==> config.mk <==
export PLATFORM = ihp-sg13g2
export DESIGN_NAME = demux8x32_buf
export DESIGN_NICKNAME = d
export VERILOG_FILES = /design/src/rtl/demux8x32_buf.sv
export SDC_FILE = /design/constraint.sdc
export NUM_CORES = 1
export LEC_CHECK = 0
export ABC_AREA = 1
export BUFFER_PORTS_ARGS = -buffer_cell sg13g2_buf_4
export CAP_MARGIN = 0
export CORE_UTILIZATION = 40
export DETAILED_ROUTE_END_ITERATION = 7
export GPL_TIMING_DRIVEN = 0
export SLEW_MARGIN = 20
export SYNTH_ARGS = -nofsm -noshare
export SYNTH_HDL_FRONTEND = slang
export SYNTH_SLANG_ARGS = --single-unit
export TNS_END_PERCENT = 30
==> constraint.sdc <==
create_clock -name clk -period 1.91 [get_ports clk]
set_input_delay 0.382 -clock clk [delete_from_list [all_inputs] [get_ports clk]]
set_output_delay 0.382 -clock clk [all_outputs]
set_load 0.02 [all_outputs]
==> src/rtl/demux8x32_buf.sv <==
// demux8x32_buf: 1-to-8 word distributor with a single-entry holding slot per destination.
// Optional broadcast to all slots is enabled by defining DEMUX8X32_BCAST_EN.
module demux8x32_buf #(
   parameter int WIDTH = 32,
   parameter int NCH   = 8
) (
   input  logic                 clk,
   input  logic                 rst,
   input  logic                 in_valid,
   output logic                 in_ready,
   input  logic [WIDTH-1:0]     in_data,
   input  logic [2:0]           in_sel,
`ifdef DEMUX8X32_BCAST_EN
   input  logic                 in_bcast,
`endif
   output logic [NCH-1:0]       out_valid,
   input  logic [NCH-1:0]       out_ready,
   output logic [NCH*WIDTH-1:0] out_data,
   output logic                 busy
);

   logic [NCH-1:0]   full_p1;
   logic [WIDTH-1:0] data_p1 [NCH];
   logic [NCH-1:0]   can_take;
   logic [NCH-1:0]   sel_dec;
   logic [NCH-1:0]   load;
   logic [NCH-1:0]   full_nxt;
   logic             accept;

   always_comb begin
      // A slot draining this cycle may be refilled in the same cycle.
      can_take = ~full_p1 | out_ready;
      sel_dec  = '0;
      sel_dec[in_sel] = 1'b1;
`ifdef DEMUX8X32_BCAST_EN
      in_ready = in_bcast ? (&can_take) : can_take[in_sel];
      accept   = in_valid & in_ready;
      load     = accept ? (in_bcast ? {NCH{1'b1}} : sel_dec) : '0;
`else
      in_ready = can_take[in_sel];
      accept   = in_valid & in_ready;
      load     = accept ? sel_dec : '0;
`endif
   end

   always_comb begin
      full_nxt = full_p1;
      for (int i = 0; i < NCH; i++) begin
         if (load[i])
            full_nxt[i] = 1'b1;
         else if (full_p1[i] && out_ready[i])
            full_nxt[i] = 1'b0;
      end
   end

   // Stage p1: slot state, presented one cycle after acceptance.
   always_ff @(posedge clk) begin
      if (rst) begin
         full_p1 <= '0;
         busy    <= 1'b0;
         for (int i = 0; i < NCH; i++)
            data_p1[i] <= '0;
      end else begin
         full_p1 <= full_nxt;
         busy    <= |full_nxt;
         for (int i = 0; i < NCH; i++)
            if (load[i])
               data_p1[i] <= in_data;
      end
   end

   assign out_valid = full_p1;

   for (genvar g = 0; g < NCH; g++) begin : g_out
      assign out_data[WIDTH*g +: WIDTH] = data_p1[g];
   end

endmodule

**Yosys cells after proc, flatten, opt, wreduce, memory -nomap -nowiden**

Memories as Yosys holds them, arrays and structs flattened.
Cells that the tools add are included.

- Memories: 1
- Output and inout port bits: 266
- Input port bits: 46
- RAM bits: 256
- Register bits after elaboration: 9
- Word-level logic and storage cells: 81

- Multiplexer cells: 55
- Magnitude comparators: 2
- Bitwise operators: 11
- Reductions and logical operators: 10

Memories:

| name | depth | bits a word | read ports | clocked after memory_dff | write ports | line | RTL |
|---|---|---|---|---|---|---|---|
| data_p1 | 8 | 32 | 8 | 0 | 8 | 23 | `logic [WIDTH-1:0] data_p1 [NCH];` |

Operators by type and width:

| kind | number |
|---|---|
| 32-bit 2-to-1 mux | 8 |
| 1-bit 2-to-1 mux | 44 |
| 1-bit logical AND | 9 |
| 8-bit 2-to-1 mux | 1 |
| 8-bit NOT | 1 |
| 1-bit OR | 8 |
| 8-bit OR | 1 |
| 8-bit OR reduction | 1 |
| 3-bit by 4-bit less-than comparator with 1-bit output, second input constant | 1 |
| 1-bit binary-select mux with 3-bit select | 1 |
| 1-bit demux with 3-bit select | 1 |
| 3-bit by 1-bit >= comparator with 1-bit output, second input constant | 1 |
| 1-bit bitwise AND | 1 |

**Depth between registers and ports, before layout**

Gate-level depths: netlist of the first run.

- Word-level depth: 10
- Depth in mapped cells: 14
- Gate-level depth less buffers: 12

**Worst setup path before layout of the first run**

No wires, ideal clock.

- Kind: input to register
- Start: input port in_sel[0]
- End: memory data_p1[7][4] (netlist: data_p1[1][100])
- Arrival time: 1.329 ns
- Path slack: 0.461 ns
- Stages on the path: 12
- Path buffers: 3
- Required time: 1.790 ns
- Cells stage by stage: buf_16 > inv_8 > nor2b_2 > nand2_2 > nand2_2 > nor2_2 > nand2_2 > nand3_1 > buf_4 > nand2_2 > buf_8 > mux2_1

RTL lines:

| what | line | RTL |
|---|---|---|
| from (decl) | 12 | `input logic [2:0] in_sel,` |
| to (decl) | 23 |  |

==> impl_metrics.json, run 1 <==
{
  "syn_area_um2": 20100,
  "n_antenna_cell": 0,
  "area_delta_synth_final_pct": 43.7,
  "place_hpwl_mm": 42.4,
  "start_util_pct": 41.0,
  "synthTopCellsByArea": "dfrbpq_1 (65%), o21ai_1 (8.7%), nand2_1 (6.4%), mux2_1 (5.6%), inv_1 (3.5%)",
  "p_leak_uw": 1.49,
  "ctsLongestPathBuffers": 3,
  "dieWidth_um": 259,
  "critPathLaunchType": "flop",
  "fillers": 2538,
  "clock-sinks": 265,
  "yosysSeqAreaShare_pct": 64.5,
  "synth_top_cell_by_area": "dfrbpq_1",
  "rows": 58,
  "cts_made_buffers": 43,
  "tritoncts": "built",
  "num_io_pins": 312,
  "rr_endpoint": "data_p1[1][82]",
  "placedCellCount": 1645,
  "rr_startpoint": "out_valid[1]",
  "grt_pass1_vias": 9186,
  "ir_drop_mv": 11.3,
  "crit_path_frequent_cell": "nand2_2",
  "hold_viol": 0,
  "wl_metal4_um": 392,
  "crit_chain": "nand2_1 -> nand3_1 -> nand2_2 -> nor2_2 -> nand2_2 -> buf_1 -> nand3_1 -> buf_4 -> nand2_2 -> buf_8 -> buf_1 -> mux2_1",
  "hold_buffers": 0,
  "drv_slew": 0,
  "critical_path.top_delay_family": "buffers and inverters",
  "cp.required_ns": 2.09,
  "grt_pass1_wl_mm": 76.2,
  "fin_cells": 1696,
  "core_um2": 49000,
  "drcViolationCount": 0,
  "syn_inst": 1027,
  "crit_path_end_kind": "flop",
  "synth_cell_types": 27,
  "dpl_worst_slack_ns": -0.171,
  "timing.final.crit_period_ns": 1.76,
  "hp-class": "reg2reg",
  "viasPerCell": 5.05,
  "fmax_ghz": 0.568,
  "crit_type": "reg2reg",
  "min_period_over_period_pct": 92.1,
  "cts.clk_slew.worst_paths_ns": 0.03,
  "setup_ws_ns": 0.151,
  "crit_path_max_incr_delay_ns": 0.23,
  "crit_path_top_delay_cell": "buf_1",
  "portBuffers": 306,
  "layout-drive-gt1-share_pct": 28.3,
  "antenna_found_initial": 0,
  "drv_cap": 0,
  "track_usage_pct": 10.2,
  "ys_ff_latch": 265,
  "power.density_nw_per_um2": 483,
  "chipHeight_um": 259,
  "r2r_cells": 12,
  "gp_congestion": 0.564,
  "nets": 1736,
  "rsz0062_at_grt": "false",
  "avgSynthCellArea_um2": 19.6,
  "reg2reg_slack_ns": 0.15,
  "cts_setup_buffers": 0,
  "clk_latency_ns": 0.31,
  "skew_ns": 0.0121,
  "slew_headroom_pct": 86.4,
  "setup_violations": 0,
  "wl_per_cell_um": 31.0,
  "hold_path_depth": 2,
  "hold_path_end": "data_p1[1][46]",
  "drtIter0Drc": 436,
  "cp.arrival_ns": 1.93,
  "wl_metal3_mm": 24.9,
  "tapCellCount": 0,
  "wirelength_mm": 52.6,
  "grt_max_degree": 9,
  "tightestPinTransition_ns": 0.341,
  "dr_total_vias": 8568,
  "htreeDepth": 3,
  "p_total_uw": 14000,
  "cts_root_buf": "buf_8",
  "ant_nets": 0,
  "overflow": 0,
  "firstDrtPassIters": 4,
  "critPathBufInv": 4,
  "hp-start": "data_p1[1][46]",
  "dieArea_um2": 67200,
  "synth_top_cell_area_share_pct": 64.5,
  "path_max_fanout": 8,
  "outcome": "finished, final reports clean",
  "ys_warn_count": 1,
  "wl_metal2_mm": 27.4,
  "cts-resized-gates": 0,
  "drv_fanout": 0
}
## cell usage after synthesis
cell type	count
a21oi_1	8
nand2b_2	1
tiehi	1
and2_1	3
nand2_1	177
dlygate4sd2_1	3
nor3_1	4
mux2_1	62
buf_1	4
buf_4	13
nand2b_1	3
nor2_2	7
nor2b_1	1
nor2b_2	1
inv_2	5
nor3_2	2
nor2_1	38
inv_1	128
nand3_1	17
nand2_2	42
o21ai_1	194
buf_8	20
inv_4	4
buf_16	1
dfrbpq_1	265
inv_8	1
buf_2	22
## worst min-delay path, cell delays in order (launching register included)
cell	delay, ns
dfrbpq_1	0.18
nand2_2	0.04
o21ai_1	0.04
## flip-flops by register name, indices dropped and copies added, names as in the netlist
register	flops
data_p1	256
out_valid	8
busy	1
## cell type report
cell class              instances  area [um^2]  share of cell area (%)
plain buffers                  63          978                    3.38
clock buffers                  50         2070                    7.16
clock inverters                 1         5.44                  0.0188
inverters                     138          795                    2.75
multi-input cells             560         5370                    18.6
flip-flops and latches        265        13000                    44.9
tie cells                     265         1920                    6.65
repair buffers                354         4800                    16.6
## cells by family (layout without fill, tap and decap cells)
group           count (synthesis)  count (layout)  share of synthesized area [%]
other cells                     1             265                         0.0361
flops                         265             265                           64.5
simple gates                  296             296                           12.0
buf+inv                       201             606                           8.81
mux                            62              62                           5.59
compound gates                202             202                           9.10
## worst max path at each step
stage / cells past startpoint / startpoint / slack (ns) / end
finish: 12 / out_valid[1] / 0.15 / data_p1[1][82]
global route: 12 / out_valid[2] / 0.006 / data_p1[1][82]
CTS: 12 / out_valid[7] / 0.10 / data_p1[1][112]
detailed placement: 14 / out_ready[1] / -0.17 / data_p1[1][109]
global placement: 11 / out_ready[7] / 0.21 / data_p1[0][69]
floorplan: 12 / in_sel[0] / 0.46 / data_p1[1][100]
## placed cells by master, fill, tap and decap left out, types with 4 or more instances in the layout
cell      netlist  final
a21oi_1         8      8
buf_1           4     47
buf_16          1     42
buf_2          22     27
buf_4          13    319
buf_8          20     29
dfrbpq_1      265    265
inv_1         128    129
inv_2           5      5
inv_4           4      4
mux2_1         62     62
nand2_1       177    177
nand2_2        42     42
nand3_1        17     17
nor2_1         38     38
nor2_2          7      7
nor3_1          4      4
o21ai_1       194    194
tiehi           1    265
## where the power goes
group | switching (uW) | total (uW) | internal (uW)
Clock | 1720 | 5170 | 3450
Combinational | 534 | 959 | 425
Sequential | 78.1 | 7840 | 7760
Total | 2330 | 14000 | 11600
## layer usage
layer	share of wire (%)	GRT usage, %	vias to the layer above
Metal1	-	-	4538
Metal3	47	17.1	74
Metal2	52	24.1	3956
Metal4	0.74	0.0890	0
Metal5	0	0	-
## per-stage QoR
stage	cell area, um^2	setup TNS (ns)	hold WS (ns)	util [%]
after floorplan	22000	0	0.326	-
after global placement	26500	0	0.280	54.0
after detailed placement	26800	-9.08	0.282	54.7
after CTS	28900	0	0.282	59.0
after global routing	28900	0	0.286	59.0
final	28900	0	0.288	59.0
(Power assumes the default switching activity.)
==> run 2, diff against run 1 <==
clock period = 2 ns   (was 1.91 ns; I/O delays follow)
==> impl_metrics.json, run 2 (synthesis results as in run 1) <==
{
  "outcome": "finished, final reports clean",
  "layout_commonest_cell": "buf_4",
  "power.density_nw_per_um2": 461,
  "internal_power_uw": 11100,
  "metal4_usage_pct": 0.0890,
  "cts_root_buf": "buf_8",
  "wl_metal2_mm": 27.3,
  "dpl_cell_area_um2": 26800,
  "final_area_um2": 28900,
  "fmax_ghz": 0.560,
  "min_period_over_period_pct": 89.2,
  "p_sw_uw": 2220,
  "rows": 58,
  "hold_buffers": 0,
  "firstDrtPassIters": 4,
  "cp.arrival_ns": 1.96,
  "switching_share_pct": 16.7,
  "p_leak_uw": 1.49,
  "wl_per_cell_um": 31.0,
  "nets": 1736,
  "ir_drop_mv": 10.8,
  "drv_cap": 0,
  "cts_made_buffers": 43,
  "drtIter0Drc": 459,
  "htreeDepth": 3,
  "fin_util_pct": 59.0,
  "setup_violations": 0,
  "grt_pass1_wl_mm": 76.2,
  "area_delta_synth_final_pct": 43.6,
  "largest_reg_flops": 256,
  "tightestPinTransition_ns": 0.345,
  "layout-drive-gt1-share_pct": 28.0,
  "hp-class": "reg2reg",
  "portBuffers": 306,
  "hold_viol": 0,
  "wirelength_mm": 52.6,
  "hp-start": "data_p1[1][46]",
  "ant_nets": 0,
  "overflow": 0,
  "dieWidth_um": 259,
  "core_um2": 49000,
  "clock-sinks": 265,
  "drv_slew": 0,
  "metal3_usage_pct": 17.1,
  "gp_congestion": 0.564,
  "skew_ns": 0.0124,
  "cts-resized-gates": 0,
  "fin_setup_tns_ns": 0,
  "timing.final.crit_period_ns": 1.78,
  "start_util_pct": 41.0,
  "viasPerCell": 5.06,
  "wl_metal4_um": 411,
  "critPathLaunchType": "flop",
  "ctsLongestPathBuffers": 3,
  "cp.required_ns": 2.18,
  "n_antenna_cell": 0,
  "crit_type": "reg2reg",
  "num_io_pins": 312,
  "rr_startpoint": "out_valid[1]",
  "rsz0062_at_grt": "false",
  "startpoint": "out_valid[1]",
  "top_register": "data_p1",
  "metal2_usage_pct": 24.1,
  "grt_max_degree": 9,
  "drv_fanout": 0,
  "cts.clk_slew.worst_paths_ns": 0.03,
  "mostFrequentLayoutCells": "buf_4 (319), dfrbpq_1 (265), tiehi (265), o21ai_1 (194), nand2_1 (177)",
  "track_usage_pct": 10.2,
  "clk_latency_ns": 0.31,
  "antenna_found_initial": 0,
  "cts_setup_buffers": 0,
  "tritoncts": "built",
  "grt_pass1_vias": 9186,
  "place_hpwl_mm": 42.4,
  "path_max_fanout": 8,
  "dieArea_um2": 67200,
  "dr_total_vias": 8576,
  "power_frac_clock_pct": 37.0,
  "pwr-share-comb_pct": 6.9,
  "chipHeight_um": 259,
  "slew_headroom_pct": 86.3,
  "tapCellCount": 0,
  "crit_path_end_kind": "flop",
  "drcViolationCount": 0,
  "fillers": 2539,
  "grt_busiest_layer": "Metal2",
  "wl_metal3_mm": 24.9,
  "power_frac_seq_pct": 56.1
}
-- run 2: changes by cell type in the layout (fill, tap and decap cells not counted) --
cell	before	now
buf_2	27	22
buf_1	47	52
-- run 2: worst paths after layout --
path | end | slack, ns | depth (start not counted)
worst max-delay path | data_p1[1][112] | 0.22 | 12
worst max register to register | data_p1[1][112] | 0.22 | 12
worst min register to register | data_p1[1][46] | 0.29 | 2
worst min-delay path | data_p1[1][46] | 0.29 | 2
-- run 2: critical path, stage by stage (launching register included) --
cell,delay [ns]
dfrbpq_1,0.18
nand2_1,0.09
nand3_1,0.11
nand2_2,0.06
nor2_2,0.04
nand2_2,0.04
buf_1,0.17
nand3_1,0.11
buf_4,0.11
nand2_2,0.11
buf_8,0.12
buf_1,0.29
mux2_1,0.23
-- run 2: power by group through the flow --
stage	Clock, uW	Sequential, uW	Combinational [uW]
3_3_place_gp	0	7540	880
2_1_floorplan	0	7630	372
4_1_cts	4980	7490	920
5_1_grt	5180	7500	992
6_report	4940	7490	915
3_5_place_dp	0	7550	916
-- run 2: cell type report --
| type | count | area, um^2 | area share [%] |
|---|---|---|---|
| sequential | 265 | 13000 | 44.9 |
| multi-input combinational | 560 | 5370 | 18.6 |
| timing repair buffer | 354 | 4790 | 16.6 |
| clock buffer | 50 | 2070 | 7.17 |
| tie | 265 | 1920 | 6.65 |
| buffer | 63 | 978 | 3.38 |
| inverter | 138 | 795 | 2.75 |
| clock inverter | 1 | 5.44 | 0.0188 |
-- run 2: metrics by stage --
step | setup WS (ns) | power (uW) | std cells | hold slack, ns
5_1_grt | 0.0462 | 13700 | 1696 | 0.300
3_3_place_gp | 0.278 | 8420 | 1597 | 0.280
4_1_cts | 0.191 | 13400 | 1696 | 0.292
2_1_floorplan | 0.533 | 8000 | 1291 | 0.326
3_5_place_dp | -0.0992 | 8460 | 1645 | 0.282
6_report | 0.215 | 13300 | 1696 | 0.288
-- run 2: layer usage --
metal | share of wire, % | up-vias
Metal5 | 0 | -
Metal4 | 0.78 | 0
Metal3 | 47 | 77
Metal2 | 52 | 3959
Metal1 | - | 4540
